[src/rtl/la_cdc_pkg.sv]
// Shared encodings and helpers for the req/ack clock-domain-crossing transmitter.
package la_cdc_pkg;

  localparam logic [1:0] ST_IDLE    = 2'd0;
  localparam logic [1:0] ST_REQ     = 2'd1;
  localparam logic [1:0] ST_RELEASE = 2'd2;

  localparam logic PROTO_4PHASE = 1'b0;
  localparam logic PROTO_2PHASE = 1'b1;

  localparam int TO_W = 16;

  // A zero limit means the timeout is switched off.
  function automatic logic to_expired(input logic [TO_W-1:0] cnt, input logic [TO_W-1:0] limit);
    return (limit != {TO_W{1'b0}}) && (cnt == (limit - {{(TO_W-1){1'b0}}, 1'b1}));
  endfunction

endpackage

[src/rtl/la_cdc_acksync.sv]
// Reset-to-zero flop chain bringing the destination acknowledge into the source clock.
module la_cdc_acksync
  import la_cdc_pkg::*;
#(
  parameter     PROP   = "DEFAULT",
  parameter int STAGES = 2
) (
  input  logic clk,
  input  logic nreset,
  input  logic ack,
  output logic ack_s
);

  logic [STAGES-1:0] sync_r;

  if (PROP == "DEFAULT") begin : g_generic
    // Generic flop chain.
    always_ff @(posedge clk) begin
      if (!nreset) sync_r <= {STAGES{1'b0}};
      else         sync_r <= {sync_r[STAGES-2:0], ack};
    end
  end else begin : g_target
    // Slot for target-specific synchronizer cells; behaves as the generic chain.
    always_ff @(posedge clk) begin
      if (!nreset) sync_r <= {STAGES{1'b0}};
      else         sync_r <= {sync_r[STAGES-2:0], ack};
    end
  end

  assign ack_s = sync_r[STAGES-1];

endmodule

[src/rtl/la_cdc_txhs.sv]
// Source-side transmitter of a req/ack CDC handshake: accepts a word, holds it on
// cdc_data and signals it with cdc_req until the synchronized acknowledge completes it.
module la_cdc_txhs
  import la_cdc_pkg::*;
#(
  parameter     PROP     = "DEFAULT",
  parameter int DW       = 8,
  parameter int STAGES   = 2,
  parameter     PROTOCOL = "4PHASE",
  parameter int TIMEOUT  = 0
) (
  input  logic          clk,
  input  logic          nreset,
  input  logic          in_valid,
  input  logic [DW-1:0] in_data,
  output logic          in_ready,
  output logic          cdc_req,
  output logic [DW-1:0] cdc_data,
  input  logic          cdc_ack,
  output logic          busy,
  output logic          err,
  input  logic          err_clr
);

  localparam logic            PROTO_SEL = (PROTOCOL == "2PHASE") ? PROTO_2PHASE : PROTO_4PHASE;
  localparam logic [TO_W-1:0] TO_LIMIT  = TO_W'(TIMEOUT);

  logic [1:0]      state_r;
  logic [1:0]      state_nxt_s;
  logic            ack_s;
  logic            accept_s;
  logic            load_s;
  logic            req_nxt_s;
  logic            to_hit_s;
  logic [TO_W-1:0] to_cnt_r;

  la_cdc_acksync #(
    .PROP   (PROP),
    .STAGES (STAGES)
  ) u_acksync (
    .clk    (clk),
    .nreset (nreset),
    .ack    (cdc_ack),
    .ack_s  (ack_s)
  );

  // A stale ack left over from a reset blocks new requests until it returns to cdc_req.
  assign in_ready = (state_r == ST_IDLE) & (ack_s == cdc_req) & nreset;
  assign accept_s = in_valid & in_ready;
  assign to_hit_s = to_expired(to_cnt_r, TO_LIMIT) && (state_r != ST_IDLE);

  // State register.
  always_ff @(posedge clk) begin
    if (!nreset) state_r <= ST_IDLE;
    else         state_r <= state_nxt_s;
  end

  // Next-state decode for both protocol flavours.
  always_comb begin
    state_nxt_s = state_r;
    case (state_r)
      ST_IDLE: begin
        if (accept_s) state_nxt_s = ST_REQ;
        else          state_nxt_s = ST_IDLE;
      end
      ST_REQ: begin
        if (PROTO_SEL == PROTO_2PHASE) begin
          if (ack_s == cdc_req) state_nxt_s = ST_IDLE;
          else                  state_nxt_s = ST_REQ;
        end else if (ack_s) begin
          state_nxt_s = ST_RELEASE;
        end else begin
          state_nxt_s = ST_REQ;
        end
      end
      ST_RELEASE: begin
        if (!ack_s) state_nxt_s = ST_IDLE;
        else        state_nxt_s = ST_RELEASE;
      end
      default: state_nxt_s = ST_IDLE;
    endcase
  end

  // Output decode: request level and data load strobe.
  always_comb begin
    load_s    = 1'b0;
    req_nxt_s = cdc_req;
    case (state_r)
      ST_IDLE: begin
        if (accept_s) begin
          load_s    = 1'b1;
          req_nxt_s = (PROTO_SEL == PROTO_2PHASE) ? ~cdc_req : 1'b1;
        end else begin
          req_nxt_s = cdc_req;
        end
      end
      ST_REQ: begin
        if ((PROTO_SEL == PROTO_4PHASE) && ack_s) req_nxt_s = 1'b0;
        else                                      req_nxt_s = cdc_req;
      end
      ST_RELEASE: req_nxt_s = cdc_req;
      default:    req_nxt_s = 1'b0;
    endcase
  end

  // Registered request, held data and busy flag.
  always_ff @(posedge clk) begin
    if (!nreset) begin
      cdc_req  <= 1'b0;
      cdc_data <= {DW{1'b0}};
      busy     <= 1'b0;
    end else begin
      cdc_req <= req_nxt_s;
      busy    <= (state_nxt_s != ST_IDLE);
      if (load_s) cdc_data <= in_data;
    end
  end

  // Wait counter: restarts on every state change and saturates instead of wrapping.
  always_ff @(posedge clk) begin
    if (!nreset)                                               to_cnt_r <= {TO_W{1'b0}};
    else if ((state_nxt_s != state_r) || (state_r == ST_IDLE)) to_cnt_r <= {TO_W{1'b0}};
    else if (to_cnt_r != {TO_W{1'b1}})                         to_cnt_r <= to_cnt_r + {{(TO_W-1){1'b0}}, 1'b1};
    else                                                       to_cnt_r <= to_cnt_r;
  end

  // Sticky timeout flag; a timeout in the same cycle as err_clr keeps it set.
  always_ff @(posedge clk) begin
    if (!nreset)       err <= 1'b0;
    else if (to_hit_s) err <= 1'b1;
    else if (err_clr)  err <= 1'b0;
    else               err <= err;
  end

endmodule
[config.mk]
export PLATFORM = asap7
export DESIGN_NAME = la_cdc_txhs
export DESIGN_NICKNAME = d
export VERILOG_FILES = /design/src/rtl/la_cdc_pkg.sv /design/src/rtl/la_cdc_acksync.sv /design/src/rtl/la_cdc_txhs.sv
export SDC_FILE = /design/constraint.sdc
export NUM_CORES = 1
export LEC_CHECK = 0
export BUFFER_PORTS_ARGS = -buffer_cell BUFx2_ASAP7_75t_R
export CORE_MARGIN = 1
export CORE_UTILIZATION = 48
export CORNER = TC
export CTS_CLUSTER_SIZE = 25
export DETAILED_ROUTE_END_ITERATION = 8
export HOLD_SLACK_MARGIN = 10.0
export MAX_ROUTING_LAYER = M5
export PLACE_DENSITY = 0.77
export SLEW_MARGIN = 40
export SYNTH_ARGS = -nofsm -noshare
export SYNTH_HDL_FRONTEND = slang
export SYNTH_SLANG_ARGS = --single-unit
[constraint.sdc]
# times in ps, capacitances in fF
create_clock -name clk -period 320 [get_ports clk]
set_clock_uncertainty 10 [all_clocks]
set_input_delay 32 -clock clk [delete_from_list [all_inputs] [get_ports clk]]
set_output_delay 32 -clock clk [all_outputs]
set_load 2 [all_outputs]
==> results.json, run 1 <==
{
  "max_stage_delay_ps": 72,
  "instances_no_fill": 129,
  "avgRoutedWirePerCell_um": 1.264,
  "synth_nets": 80,
  "path_class": "reg2out",
  "ys_ff_latch": 14,
  "vias": 676,
  "gp_congestion": 0.5198,
  "critPathBufInv": 1,
  "netlist_top_cells_area": "DFFHQNx1 45%, OA211x2 12%, AO21x1 9.7%",
  "numCtsBuffers": 3,
  "cp_slowest_cell": "DFFHQNx1",
  "syn_avg_cell_area_um2": 0.1351,
  "setup_viol": 0,
  "final_max_slew_viol_count": 0,
  "cts.sinks": 14,
  "num_rows": 15,
  "clockBufferDepth": 2,
  "port_buffers": 22,
  "crit_chain": "XNOR2x1 -> AND4x2 -> BUFx2",
  "rsz0062_at_grt": "no",
  "drv_cap": 0,
  "coreArea_um2": 17.28,
  "powerDensity_nw_per_um2": 9750,
  "required_ps": 278,
  "initialDrtViolationCount": 24,
  "synth_top_cell_by_area": "DFFHQNx1",
  "die_height_um": 6.343,
  "crit_fanout": 11,
  "grt_pass1_vias": 667,
  "hold_viol_final": 0,
  "status": "finished, final reports clean",
  "die_area_um2": 40.23,
  "totalWireLength_um": 163,
  "fin_hold_ws_ps": 16.66,
  "startpoint_type": "flip-flop",
  "grt_max_degree": 17,
  "period_needed_ps": 279.2,
  "drt-pass1-iter-count": 2,
  "drc": 0,
  "cts_tree": "built",
  "worst_slew_pin_slew_ps": 94.86,
  "p_leak_nw": 10.93,
  "io_pins": 25,
  "hold_path_class": "in2reg",
  "post-cts-setup-buffers": 0,
  "die_w_um": 6.343,
  "ant_nets": 0,
  "finalSetupTns_ps": 0,
  "globalRouteTotalUtil": 0.07066,
  "post-place-cells": 115,
  "htreeDepth": 1,
  "via_per_inst": 5.240,
  "path_delay_family": "flip-flops",
  "fill_cells": 101,
  "start_util": 0.5240,
  "antenna_cells": 0,
  "yosysTopAreaCellShare": 0.4509,
  "fin_crit_sh": 0.8724,
  "synth_warnings": 1,
  "ir_drop_mv": 2.894,
  "dp_hpwl_um": 111.8,
  "ys_types": 17,
  "drive_gt1_frac": 0.6364,
  "clock_latency_ps": 42,
  "grt_pass1_wl_um": 275,
  "path_clk_slew_ps": 26,
  "clockRootBuffer": "BUFx2",
  "areaGrowthSynthToFinish_pct": 34.30,
  "fmax_mhz": 3582,
  "synthesis.instances": 67,
  "synth-seq-area-share": 0.4509,
  "yosys-top-cells-count": "14 x DFFHQNx1, 10 x AO21x1, 9 x OA211x2, 8 x INVx3, 6 x INVx1",
  "globalRouteOverflowTotal": 0,
  "end_kind": "output port",
  "slew_headroom": 0.7036,
  "syn-cell-area_um2": 9.054,
  "synth.most_common_cell": "DFFHQNx1",
  "async_flop_share": 0,
  "worst_ep_arrival_time_ps": 237,
  "final_net_count": 113,
  "synth_flop_cell": "DFFHQNx1"
}
==> sequential cells by signal, indices dropped and copies added, names as in the netlist <==
register / flops
busy: 1
cdc_data: 8
cdc_req: 1
state_r: 2
u_acksync.sync_r: 2
==> what timing repair did <==
item                                   4_1_cts  5_1_grt
resized for setup                            0        0
hold buffers                                 9        1
endpoints found under the hold margin        9        1
==> layout by cell type, fill, tap and decap left out, types with 2 or more instances in the layout <==
cell and instances:
BUFx2 35, DFFHQNx1 14, AO21x1 10, OA211x2 9
INVx3 8, INVx1 6, AND2x2 5, AND4x1 2
AND3x1 2
==> layer usage <==
layer | vias up | track usage | wire (um)
M7 | - | - | 0
M6 | 0 | - | 0
M5 | 0 | 0.02318 | 8
M4 | 17 | 0.03505 | 13
M3 | 35 | 0.1063 | 80
M2 | 343 | 0.1022 | 61
M1 | 281 | - | -
==> cell type report <==
cell class / count / area, um2 / area share
clock buffers: 4 / 0.3353 / 0.02758
flip-flops and latches: 14 / 4.082 / 0.3357
inverters: 14 / 0.8456 / 0.06954
multi-input cells: 34 / 3.645 / 0.2998
tie cells: 1 / 0.04374 / 0.003597
well taps: 30 / 0.8748 / 0.07194
repair buffers: 32 / 2.333 / 0.1918
==> report_power, final <==
group | internal [mW] | switching (mW) | total [mW]
logic | 0.0151 | 0.0122 | 0.0273
registers | 0.0564 | 0.00291 | 0.0593
clock network | 0.0153 | 0.0166 | 0.0319
==> through the flow <==
step                total power [mW]  setup slack [ps]  area, um2  utilization
finish                        0.1186             40.85      12.16       0.7038
global route                  0.1223             32.20      12.16       0.7038
CTS                           0.1187             42.04      12.09       0.6996
detailed placement           0.08661             89.69      11.10       0.6422
global placement             0.08639             88.90      11.10       0.6422
floorplan                    0.08127             115.6      9.054            -
==> kinds of logic after synthesis <==
family,Yosys count,share of synthesized area
buf+inv,18,0.1417
compound gates,21,0.2480
xor+xnor,1,0.01932
other cells,1,0.004831
simple gates,12,0.1353
flops,14,0.4509
==> final timing paths <==
| kind | to | start | slack (ps) | cells past startpoint |
|---|---|---|---|---|
| worst max-delay path | in_ready | u_acksync.sync_r[1] | 41 | 3 |
| worst min-delay path | state_r[0] | nreset | 17 | 2 |
| worst max register to register | cdc_data[5] | state_r[1] | 87 | 3 |
| worst min register to register | u_acksync.sync_r[1] | u_acksync.sync_r[0] | 53 | 2 |
No activity file was read; power rests on OpenSTA's default activity.
==> inputs of run 2 (changes only) <==
Settings changed: PLACE_DENSITY 0.77 to 0.8.
==> run 2 against run 1 <==
Compared with the run above:
- largest cell class unchanged
- global-route usage is 0.40 points lower
- register-to-register slack barely moved
- routed wire length rose by 0.61%
- flip-flop and latch count is the same
- sequential power about the same
- cell count down 1.6%
- via count fell by 2.2%
- first-iteration DRC count is 42% lower
- non-clock buffer count down 1
==> results.json, run 2 (same netlist as run 1, synthesis figures left out) <==
{
  "status": "finished, final reports clean",
  "io_pins": 25,
  "globalRouteTotalUtil": 0.06670,
  "num_rows": 15,
  "drt-pass1-iter-count": 2,
  "drive_gt1_frac": 0.6289,
  "antenna_cells": 0,
  "globalRouteOverflowTotal": 0,
  "start_util": 0.5240,
  "clockRootBuffer": "BUFx2",
  "path_class": "reg2out",
  "slew_headroom": 0.7113,
  "worst_ep_arrival_time_ps": 235,
  "cts_resized": 0,
  "clockBufferDepth": 2,
  "vias": 661,
  "p_leak_nw": 10.72,
  "ant_nets": 0,
  "setup_slack_ps": 42.92,
  "startpoint_type": "flip-flop",
  "initialDrtViolationCount": 14,
  "period_needed_ps": 277.1,
  "final_cell_mix": "34 x BUFx2, 14 x DFFHQNx1, 10 x AO21x1",
  "htreeDepth": 1,
  "clock_latency_ps": 42,
  "die_height_um": 6.343,
  "final_common_cell": "BUFx2",
  "setup_viol": 0,
  "drc": 0,
  "cts_tree": "built",
  "numCtsBuffers": 3,
  "dp_hpwl_um": 118.2,
  "totalWireLength_um": 164,
  "die_w_um": 6.343,
  "fin_crit_sh": 0.8659,
  "end_kind": "output port",
  "cts.sinks": 14,
  "via_per_inst": 5.205,
  "rsz0062_at_grt": "no",
  "preCtsSetupSlack_ps": 88.66,
  "die_area_um2": 40.23,
  "final_net_count": 112,
  "biggestRegsByFlops": "cdc_data x8, state_r x2, u_acksync.sync_r x2",
  "fmax_mhz": 3609,
  "gp_congestion": 0.5277,
  "drv_cap": 0,
  "largest_reg_flops": 8,
  "post-cts-setup-buffers": 0,
  "required_ps": 278,
  "grt_pass1_vias": 626,
  "avgRoutedWirePerCell_um": 1.291,
  "path_clk_slew_ps": 25,
  "ir_drop_mv": 2.666,
  "hold_path_class": "in2reg",
  "finalSetupTns_ps": 0,
  "areaGrowthSynthToFinish_pct": 32.21,
  "crit_fanout": 11,
  "final_max_slew_viol_count": 0,
  "grt_pass1_wl_um": 267,
  "grt_max_degree": 17,
  "powerDensity_nw_per_um2": 9334,
  "hold_viol_final": 0,
  "port_buffers": 22,
  "worst_slew_pin_slew_ps": 92.38,
  "top_register": "cdc_data",
  "coreArea_um2": 17.28
}
[run 2: cell count changes in the layout (fill, tap and decap cells not counted)]
cell    change
BUFx4f      -1
BUFx2       -1
[run 2: area by class of cell]
type / instances / area [um2]
timing repair buffer: 31 / 2.260
fill: 99 / 5.307
tap: 30 / 0.8748
clock buffer: 3 / 0.2187
inverter: 14 / 0.8456
tie: 1 / 0.04374
multi-input combinational: 34 / 3.645
sequential: 14 / 4.082
[run 2: what timing repair did]
| action | in CTS | in global routing |
|---|---|---|
| endpoints found under the hold margin | 3 | 6 |
| setup endpoints to repair | 0 | 0 |
| hold buffers | 3 | 6 |
[run 2: where the power goes]
part,switching (mW),internal [mW]
registers,0.00284,0.0564
clock network,0.0157,0.00973
logic,0.0120,0.0150
[run 2: worst max-delay path, cell delays in order (launching register included)]
cell and delay [ps]:
DFFHQNx1 72, XNOR2x1 55, AND4x2 44, BUFx2 22
[run 2: layer usage]
metal	global-route usage	wire, um
M7	-	0
M6	-	0
M5	0.02950	10
M4	0.01753	12
M3	0.09461	75
M2	0.1107	66
[run 2: final timing paths]
kind	start	endpoint	slack, ps	cells past startpoint
setup reg to reg	state_r[1]	cdc_data[2]	88	3
setup / recovery	u_acksync.sync_r[1]	in_ready	43	3
hold reg to reg	u_acksync.sync_r[0]	u_acksync.sync_r[1]	51	2
hold / removal	cdc_ack	u_acksync.sync_r[0]	13	3
[run 2: per-stage QoR]
step | hold slack [ps] | total power, mW | area (um2) | util | std cells
global placement | 44.74 | 0.08628 | 11.10 | 0.6422 | 115
floorplan | 28.05 | 0.08127 | 9.054 | - | 67
global route | 12.28 | 0.1148 | 11.97 | 0.6928 | 127
finish | 12.60 | 0.1117 | 11.97 | 0.6928 | 127
CTS | 10.10 | 0.1105 | 11.53 | 0.6675 | 121
detailed placement | 44.83 | 0.08670 | 11.10 | 0.6422 | 115
